<file path="src/rtl/filter_trap.sv">
// Trapezoidal / moving-sum shaping filter for unsigned ADC samples, with an optional peak capture stage.
// Define FILTER_TRAP_PEAK_EN to build the peak detector and the peak_missed counter.

module filter_trap #(
  parameter int DATA_W  = 12,
  parameter int LEN_MAX = 32,
  parameter int OUT_W   = DATA_W + $clog2(LEN_MAX) + 1,
  localparam int LW     = $clog2(LEN_MAX + 1)
) (
  input  logic                    clk,
  input  logic                    reset,
  input  logic [DATA_W-1:0]       input_data,
  input  logic                    mode,
  input  logic [LW-1:0]           rise_len,
  input  logic [LW-1:0]           gap_len,
  input  logic signed [OUT_W-1:0] threshold,
  output logic signed [OUT_W-1:0] output_data,
  output logic                    output_valid,
  output logic signed [OUT_W-1:0] peak_data,
  output logic                    peak_valid,
  input  logic                    peak_ready,
  output logic [7:0]              peak_missed
);

  localparam int DEPTH = 3 * LEN_MAX;
  localparam int CW    = $clog2(DEPTH + 1);
  localparam int AW    = (DEPTH > 1) ? $clog2(DEPTH) : 1;

  typedef enum logic {FILL, RUN} fill_state_t;

  // Configuration tracking
  logic          mode_q;
  logic [LW-1:0] rise_q;
  logic [LW-1:0] gap_q;
  logic          cfg_seen_q;
  logic          clear;

  always_ff @(posedge clk or negedge reset) begin
    if (!reset) begin
      mode_q     <= 1'b0;
      rise_q     <= '0;
      gap_q      <= '0;
      cfg_seen_q <= 1'b0;
    end else begin
      mode_q     <= mode;
      rise_q     <= rise_len;
      gap_q      <= gap_len;
      cfg_seen_q <= 1'b1;
    end
  end

  // The first clk after reset always restarts, so a stale input register never leaks into acc.
  assign clear = !cfg_seen_q || (mode != mode_q) || (rise_len != rise_q) || (gap_len != gap_q);

  // Sample path: input register and delay line, no reset needed
  logic [DATA_W-1:0] x_q;
  logic [DATA_W-1:0] dl [DEPTH];

  always_ff @(posedge clk) begin
    x_q   <= input_data;
    dl[0] <= x_q;
    for (int unsigned i = 1; i < DEPTH; i++) begin
      dl[i] <= dl[i-1];
    end
  end

  // Effective window lengths
  logic [LW-1:0] k_eff;
  logic [LW-1:0] g_eff;
  logic [CW-1:0] k_c;
  logic [CW-1:0] l_c;
  logic [CW-1:0] kl_c;
  logic [CW-1:0] target;

  always_comb begin
    k_eff = (rise_q > LW'(LEN_MAX)) ? LW'(LEN_MAX) : rise_q;
    if (k_eff == '0) k_eff = LW'(1);
    g_eff  = (gap_q > LW'(LEN_MAX)) ? LW'(LEN_MAX) : gap_q;
    k_c    = CW'(k_eff);
    l_c    = k_c + CW'(g_eff);
    kl_c   = k_c + l_c;
    target = mode_q ? kl_c : k_c;
  end

  // Taps older than the samples accumulated since the last restart read as zero.
  logic [CW-1:0]          cnt_q;
  logic [CW-1:0]          cnt_d;
  logic [DATA_W-1:0]      tap_k;
  logic [DATA_W-1:0]      tap_l;
  logic [DATA_W-1:0]      tap_kl;
  logic signed [OUT_W-1:0] ext_n;
  logic signed [OUT_W-1:0] ext_k;
  logic signed [OUT_W-1:0] ext_l;
  logic signed [OUT_W-1:0] ext_kl;
  logic signed [OUT_W-1:0] acc_q;
  logic signed [OUT_W-1:0] acc_next;
  logic signed [OUT_W-1:0] acc_d;

  always_comb begin
    tap_k  = (cnt_q >= k_c)  ? dl[AW'(k_c  - CW'(1))] : '0;
    tap_l  = (cnt_q >= l_c)  ? dl[AW'(l_c  - CW'(1))] : '0;
    tap_kl = (cnt_q >= kl_c) ? dl[AW'(kl_c - CW'(1))] : '0;
    ext_n  = OUT_W'(x_q);
    ext_k  = OUT_W'(tap_k);
    ext_l  = OUT_W'(tap_l);
    ext_kl = OUT_W'(tap_kl);
    if (mode_q) acc_next = acc_q + ext_n - ext_k - ext_l + ext_kl;
    else        acc_next = acc_q + ext_n - ext_k;
  end

  // Fill / run state machine
  fill_state_t state_q;
  fill_state_t state_d;

  always_ff @(posedge clk or negedge reset) begin
    if (!reset) begin
      state_q <= FILL;
      cnt_q   <= '0;
      acc_q   <= '0;
    end else begin
      state_q <= state_d;
      cnt_q   <= cnt_d;
      acc_q   <= acc_d;
    end
  end

  always_comb begin
    state_d = state_q;
    cnt_d   = cnt_q;
    acc_d   = acc_next;
    if (clear) begin
      state_d = FILL;
      cnt_d   = '0;
      acc_d   = '0;
    end else begin
      case (state_q)
        FILL: begin
          cnt_d = cnt_q + CW'(1);
          if (cnt_d == target) state_d = RUN;
        end
        RUN:     ;
        default: state_d = FILL;
      endcase
    end
  end

  assign output_data  = acc_q;
  assign output_valid = (state_q == RUN);

`ifdef FILTER_TRAP_PEAK_EN
  typedef enum logic [1:0] {ARMED, TRACK, HOLD} peak_state_t;

  peak_state_t             pk_q;
  peak_state_t             pk_d;
  logic signed [OUT_W-1:0] max_q;
  logic signed [OUT_W-1:0] max_d;
  logic signed [OUT_W-1:0] pdata_q;
  logic signed [OUT_W-1:0] pdata_d;
  logic                    pvalid_q;
  logic                    pvalid_d;
  logic [7:0]              missed_q;
  logic [7:0]              missed_d;
  logic                    above_q;
  logic                    above_now;
  logic                    above_d;

  always_ff @(posedge clk or negedge reset) begin
    if (!reset) begin
      pk_q     <= ARMED;
      max_q    <= '0;
      pdata_q  <= '0;
      pvalid_q <= 1'b0;
      missed_q <= '0;
      above_q  <= 1'b0;
    end else begin
      pk_q     <= pk_d;
      max_q    <= max_d;
      pdata_q  <= pdata_d;
      pvalid_q <= pvalid_d;
      missed_q <= missed_d;
      above_q  <= above_d;
    end
  end

  always_comb begin
    pk_d      = pk_q;
    max_d     = max_q;
    pdata_d   = pdata_q;
    pvalid_d  = pvalid_q;
    missed_d  = missed_q;
    above_now = output_valid && (output_data > threshold);
    above_d   = clear ? 1'b0 : above_now;
    if (clear) begin
      pk_d     = ARMED;
      pvalid_d = 1'b0;
    end else begin
      case (pk_q)
        ARMED: begin
          if (above_now) begin
            pk_d  = TRACK;
            max_d = output_data;
          end
        end
        TRACK: begin
          if (output_valid) begin
            if (output_data >= max_q) begin
              max_d = output_data;
            end else begin
              pk_d     = HOLD;
              pdata_d  = max_q;
              pvalid_d = 1'b1;
            end
          end
        end
        HOLD: begin
          if (peak_ready) begin
            pk_d     = ARMED;
            pvalid_d = 1'b0;
          end else if (above_now && !above_q && (missed_q != 8'hFF)) begin
            missed_d = missed_q + 8'd1;
          end
        end
        default: pk_d = ARMED;
      endcase
    end
  end

  assign peak_data   = pdata_q;
  assign peak_valid  = pvalid_q;
  assign peak_missed = missed_q;
`else
  logic unused_peak;
  assign unused_peak = ^{peak_ready, threshold};
  assign peak_data   = '0;
  assign peak_valid  = 1'b0;
  assign peak_missed = '0;
`endif

endmodule
</file>
<file path="config.mk">
export PLATFORM = ihp-sg13g2
export DESIGN_NAME = filter_trap
export DESIGN_NICKNAME = d
export VERILOG_FILES = /design/src/rtl/filter_trap.sv
export SDC_FILE = /design/constraint.sdc
export NUM_CORES = 2
export LEC_CHECK = 0
export BUFFER_PORTS_ARGS = -buffer_cell sg13g2_buf_2
export CORE_ASPECT_RATIO = 1.25
export CORE_MARGIN = 25
export CORE_UTILIZATION = 45
export DETAILED_ROUTE_END_ITERATION = 10
export GPL_ROUTABILITY_DRIVEN = 0
export PLACE_DENSITY_LB_ADDON = 0.05
export SLEW_MARGIN = 20
export SYNTH_ARGS = -nofsm -noshare
export SYNTH_HDL_FRONTEND = slang
export SYNTH_SLANG_ARGS = --single-unit
export TNS_END_PERCENT = 5
</file>
<file path="constraint.sdc">
create_clock -name clk -period 7 [get_ports clk]
set_clock_uncertainty 0.15 [all_clocks]
set_input_delay 1.4 -clock clk [delete_from_list [all_inputs] [get_ports clk]]
set_output_delay 1.4 -clock clk [all_outputs]
set_load 0.1 [all_outputs]
</file>
* After elaboration in Yosys (flattened, before gate mapping) *
Memory sizes are Yosys's and may differ from the RTL's.
Cells that the tools add are included.

cells by class
  $add $sub $neg = 10
  magnitude comparators = 5
  equal/unequal tests = 5
  muxes and demuxes = 14
  reduce and logical (&&, ||, !) cells = 5

operators with widths
  operator               number
  $add A18 B13 Y18       2
  $mux W12               3
  $mux W18               2
  $sub A18 B13 Y18       2
  $mux W7                3
  $mux W6                3
  $ge A7 B7 Y1           2
  $sub A7 B1 Y7 const B  2
  $gt A6 B6 Y1 const B   2
  $ne A6 B6 Y1           2
  $add A6 B6 Y7          1
  $add A6 B7 Y7          1
  $add A7 B1 Y7 const B  1
  $eq A7 B7 Y1           1
  $ge A7 B6 Y1           1
  $sub A6 B1 Y7 const B  1
  $logic_not A6 Y1       1
  $logic_or A1 B1 Y1     3
  $mux W1                3
  $ne A2 B2 Y1 const B   1
  $logic_not A1 Y1       1
  $ne A1 B1 Y1           1

storage, ports and cells
  bits in registers = 52
  bits in writable memories = 1152
  input bits = 46
  output and inout port bits = 46
  logic and storage cells = 48
  memories kept = 1

memory list
  name  words  bits a word  rd ports  clocked after memory_dff  write ports  RTL line  RTL
  dl    96     12           98        0                         96           57        logic [DATA_W-1:0] dl [DEPTH];

* Logic depth before layout (Yosys ltp) *
An unclocked memory read counts as a cell.

  depth in word-level cells = 12
  gate-level depth with buffers = 38
  gate-level depth less buffers = 23

* Worst setup path after synthesis *
OpenSTA, ideal clock, no wires.

  path kind = flip-flop to flip-flop
  start point = reg rise_q[1]
  end point = reg acc_q[16], in the netlist output_data[16]
  library setup time = 0.122 ns
  arrival = 3.876 ns
  data required time = 6.728 ns
  path slack = 2.852 ns
  cell stages (with the launch flop) = 37
  path buffers = 16
  period minus slack after synthesis = 4.148 ns
  cell sequence = dfrbpq_1 buf_8 or4_1 buf_4 nand2_1 buf_4 a221oi_1 buf_4 buf_16 a21oi_2 xor2_1 buf_2 xnor2_1 buf_4 buf_8 buf_8 buf_8 buf_8 buf_8 buf_4 mux2_1 a21o_1 mux4_1 mux2_1 nand2_1 buf_1 xor2_1 xnor2_1 a21oi_1 a22oi_1 o21ai_1 buf_4 o21ai_1 buf_4 mux2_1 xor2_1 nor2_1

between the ends
  cells in the longest elaborated chain, start to end = 12
  elaborated cells on any way between the ends = 24
  classes of those cells = add/sub (8); order compare (4); eq/ne (1); mux (7); reduce/logical (3); memory (1)

ends and longest elaborated chain
  element                                         RTL line  RTL
  from (decl)                                     33        logic [LW-1:0] rise_q;
  from (signal assigned)                          46        rise_q <= rise_len;
  $gt A6 B6 Y1                                    76        k_eff = (rise_q > LW'(LEN_MAX)) ? LW'(LEN_MAX) : rise_q;
  $mux W6                                         76
  $logic_not A6 Y1                                77        if (k_eff == '0) k_eff = LW'(1);
  $mux W6                                         77
  $sub A6 B1 Y7 or $add A6 B6 Y7 (tied branches)  100, 80
  $mem_v2 Z96 W12, or another cell as far along   -
  $mux W12, or another cell as far along          100       tap_k = (cnt_q >= k_c) ? dl[AW'(k_c - CW'(1))] : '0;
  $sub A18 B13 Y18, or another cell as far along  107, 108
  $sub A18 B13 Y18 or $mux W12 (tied branches)    107, 102
  $add A18 B13 Y18                                107       if (mode_q) acc_next = acc_q + ext_n - ext_k - ext_l + ext_kl;
  $mux W18                                        107
  $mux W18 *                                      131       if (clear) begin
  via acc_d[16]                                   97        logic signed [OUT_W-1:0] acc_d;
  to (signal assigned)                            119       acc_q <= '0;
  to (signal assigned)                            123       acc_q <= acc_d;
  to (decl)                                       95        logic signed [OUT_W-1:0] acc_q;

The timed path passes the listed nets; every way through them passes the cells marked *.
A chain may end at the register's enable or synchronous reset.

* Worst setup path in the final report *
  start point = reg rise_q[1]
  end point = reg acc_q[14], in the netlist output_data[14]

The elaborated chain is that of the path after synthesis.

==> results.md <==
- Starting Density: 45.5%
- Measured slew at the worst slew-check pin: 1.16 ns
- Crit end category: flip-flop
- CP max FO: 8
- # Taps: 0
- Class of the tightest hold or removal check: flip-flop to flip-flop
- Detailed-route wire length: 293000 um
- DRT iter0 DRCs: 4114
- Fill cells: 13100
- Final min period: 6.59 ns
- Cell Area, Synth: 110000 um2
- Layout area overhead: 14.8%
- Clock transition at path regs: 0.02 ns
- Share of cells above drive strength 1: 5.50%
- R2R cell count: 26
- Num Clock Sinks: 1204
- Leakage: 7970 nW
- H-tree depth: 5
- Crit path buf inv count: 6
- Slowest stage cell, crit path: xnor2_1
- Core area: 242000 um2
- Vias in the first global route: 46500
- Hold depth: 0
- Critical path arrival: 6.74 ns
- Mean post-synth cell area: 20.5 um2
- Gate power share: 13.4%
- Kind of critical path: flip-flop to flip-flop
- Initial antenna violation count: 3
- DR pass1 iterations: 5
- Ports: 92
- WL/cell: 42.9 um
- Largest net degree at the start of global routing: 17
- Final period util: 94.1%
- Clock buffer count from CTS: 200
- Setup tns final: 0 ns
- Synth Register Bits: 1204
- First-pass GRT wire length: 410000 um
- Clock network power share: 35.3%
- Number of diodes: 0
- Max-cap violations: 0
- Setup crit start kind: flip-flop
- Max-fanout violation count: 1
- CP Data Required Time: 7.15 ns
- Critical path depth: 26
- Cell mode on critical path: buf_1
- Pwr/cell area: 147 nW/um2
- Slew margin rel.: 53.8%
- Main synth FF type: dfrbpq_1
- Status: complete, but fails checks
- Distinct cells, synth: 45
- Post_cts resized: 0
- Sw Ratio: 20.9%
- Gate count after technology mapping: 5354
- TritonCTS clock tree: built
- Endpoints failing hold: 0
- CP top delay family: buffers and inverters
- Post-layout nets: 6870
- # port buffers: 45
- Setup violations, final: 0
- Seq/Total Area, Yosys: 53.6%
- Hold_ws: 0.0485 ns
- Placement row count: 145
- DRT antenna net count: 0
- GRT Total Usage: 12.4%
- Worst-skew pair later-pin latency: 0.45 ns
- Yosys warns: 33
- Via density: 6.92
- DIE HEIGHT: 603 um
- RSZ-0062 raised after global routing: no
- VDD IR max: 0.00295 V
- DRC: 0
- Fmax: 152 MHz
- Violated checks: max-fanout violations
- Die Wd: 492 um
- Clock tree buffer depth: 4
- Slew Viols, Final: 0
- Pint: 14.7 mW
- CP max stage delay: 0.84 ns
- Area of the die: 297000 um2
- Dpl hpwl: 226000 um
- Sequential share of power: 51.3%
- CTS root buf: buf_16
- Psw: 3.87 mW
- GRT overflow: 0
- Fin util: 52.2%
- Via count: 47300
[kinds of logic after synthesis]
group,synth area share (%)
AOI/OAI and AO/OA,12.4
and+or+nand+nor,11.3
buffers and inverters,7.03
muxes,13.7
other,0.0132
DFF,53.6
xor gates and xnor gates,1.94
[routing by layer]
layer / global-route usage (%) / wire (um)
Metal4: 1.30 / 22000
Metal3: 19.3 / 126000
Metal2: 30.3 / 144000
Metal5: 0.0533 / 1010
[state kept, by name, indices dropped and copies added, names as in the netlist]
name,flops
cfg_seen_q,1
x_q,12
output_data,18
rise_q,6
gap_q,6
mode_q,1
cnt_q,7
output_valid,1
dl,1152
[repair_timing]
item / in CTS / in global routing
endpoints found under the hold margin: 8 / 0
endpoints found under the setup margin: 0 / 0
hold buffers: 8 / 0
setup buffers: 0 / 0
[path summary, 6_finish.rpt]
kind                            from  slack (ns)              end
hold reg to reg            dl[74][8]        0.05        dl[75][8]
setup / recovery           rise_q[1]        0.41  output_data[14]
min in group asynchronous      reset        1.03   output_data[7]
max in group asynchronous      reset        5.07         cnt_q[1]
hold / removal             dl[74][8]        0.05        dl[75][8]
setup reg to reg           rise_q[1]        0.41  output_data[14]
[cells in the final DEF (no fill, tap or decap), drive strengths merged, types with 37 or more instances in the layout]
cell	count
a21o	54
a21oi	349
a221oi	312
a22oi	264
and2	75
buf	886
dfrbpq	1204
inv	110
mux2	386
mux4	212
nand2	536
nand2b	60
nand3	169
nand4	48
nor2	241
nor3	109
nor4	40
o21ai	262
or2	50
tiehi	1165
xnor2	110
xor2	37
[final cells by class]
cell class / instances / area [um2] / area share, %
Inverter: 109 / 602 / 0.477
Tie cell: 1192 / 8650 / 6.85
Sequential cell: 1204 / 59000 / 46.7
Clock buffer: 209 / 9480 / 7.50
Timing Repair Buffer: 685 / 5330 / 4.22
Multi-Input combinational cell: 3432 / 43300 / 34.3
Clock inverter: 1 / 10.9 / 0.00862
[through the flow]
stage                     cell area (um2)  cells  power [mW]  worst slack [ns]
final                              126000   6832        18.5             0.410
after CTS                          126000   6832        18.5             0.548
after global routing               126000   6832        19.0            0.0106
after global placement             117000   6614        12.0             0.599
after floorplan                    119000   6544        11.3              2.85
after detailed placement           117000   6614        12.0             0.616
[synth_stat cells, types with 4 or more instances]
cell type / count / area share, %
nor2b_1: 28 / 0.23
or2_1: 47 / 0.39
xor2_1: 37 / 0.49
nor4_1: 37 / 0.37
mux4_1: 212 / 7.3
nor3_2: 9 / 0.13
nand2b_1: 59 / 0.49
mux2_1: 385 / 6.4
o21ai_1: 262 / 2.2
nand2_2: 5 / 0.049
and4_1: 18 / 0.24
buf_1: 190 / 1.3
nor3_1: 100 / 0.82
and3_1: 23 / 0.27
a22oi_1: 264 / 2.6
buf_2: 211 / 1.7
a221oi_1: 312 / 4.1
nand3b_1: 20 / 0.23
nor2_1: 237 / 1.6
or4_1: 9 / 0.12
a21oi_2: 8 / 0.11
inv_1: 104 / 0.51
and2_1: 75 / 0.62
buf_4: 132 / 1.7
a21oi_1: 341 / 2.8
nand4_1: 48 / 0.48
buf_16: 8 / 0.33
inv_2: 5 / 0.033
buf_8: 66 / 1.4
nand2_1: 531 / 3.5
nor2_2: 4 / 0.040
a21o_1: 52 / 0.60
xnor2_1: 110 / 1.5
dfrbpq_1: 1204 / 54
or3_1: 18 / 0.21
nand3_1: 169 / 1.4
[power groups by stage]
stage	Combinational (mW)	Sequential, mW	Clock, mW
2_1_floorplan	1.76	9.50	0
3_3_place_gp	2.45	9.57	0
3_5_place_dp	2.45	9.57	0
4_1_cts	2.46	9.50	6.57
5_1_grt	2.67	9.52	6.84
6_report	2.49	9.50	6.55
Note: power is estimated with default switching activity, not from simulation.
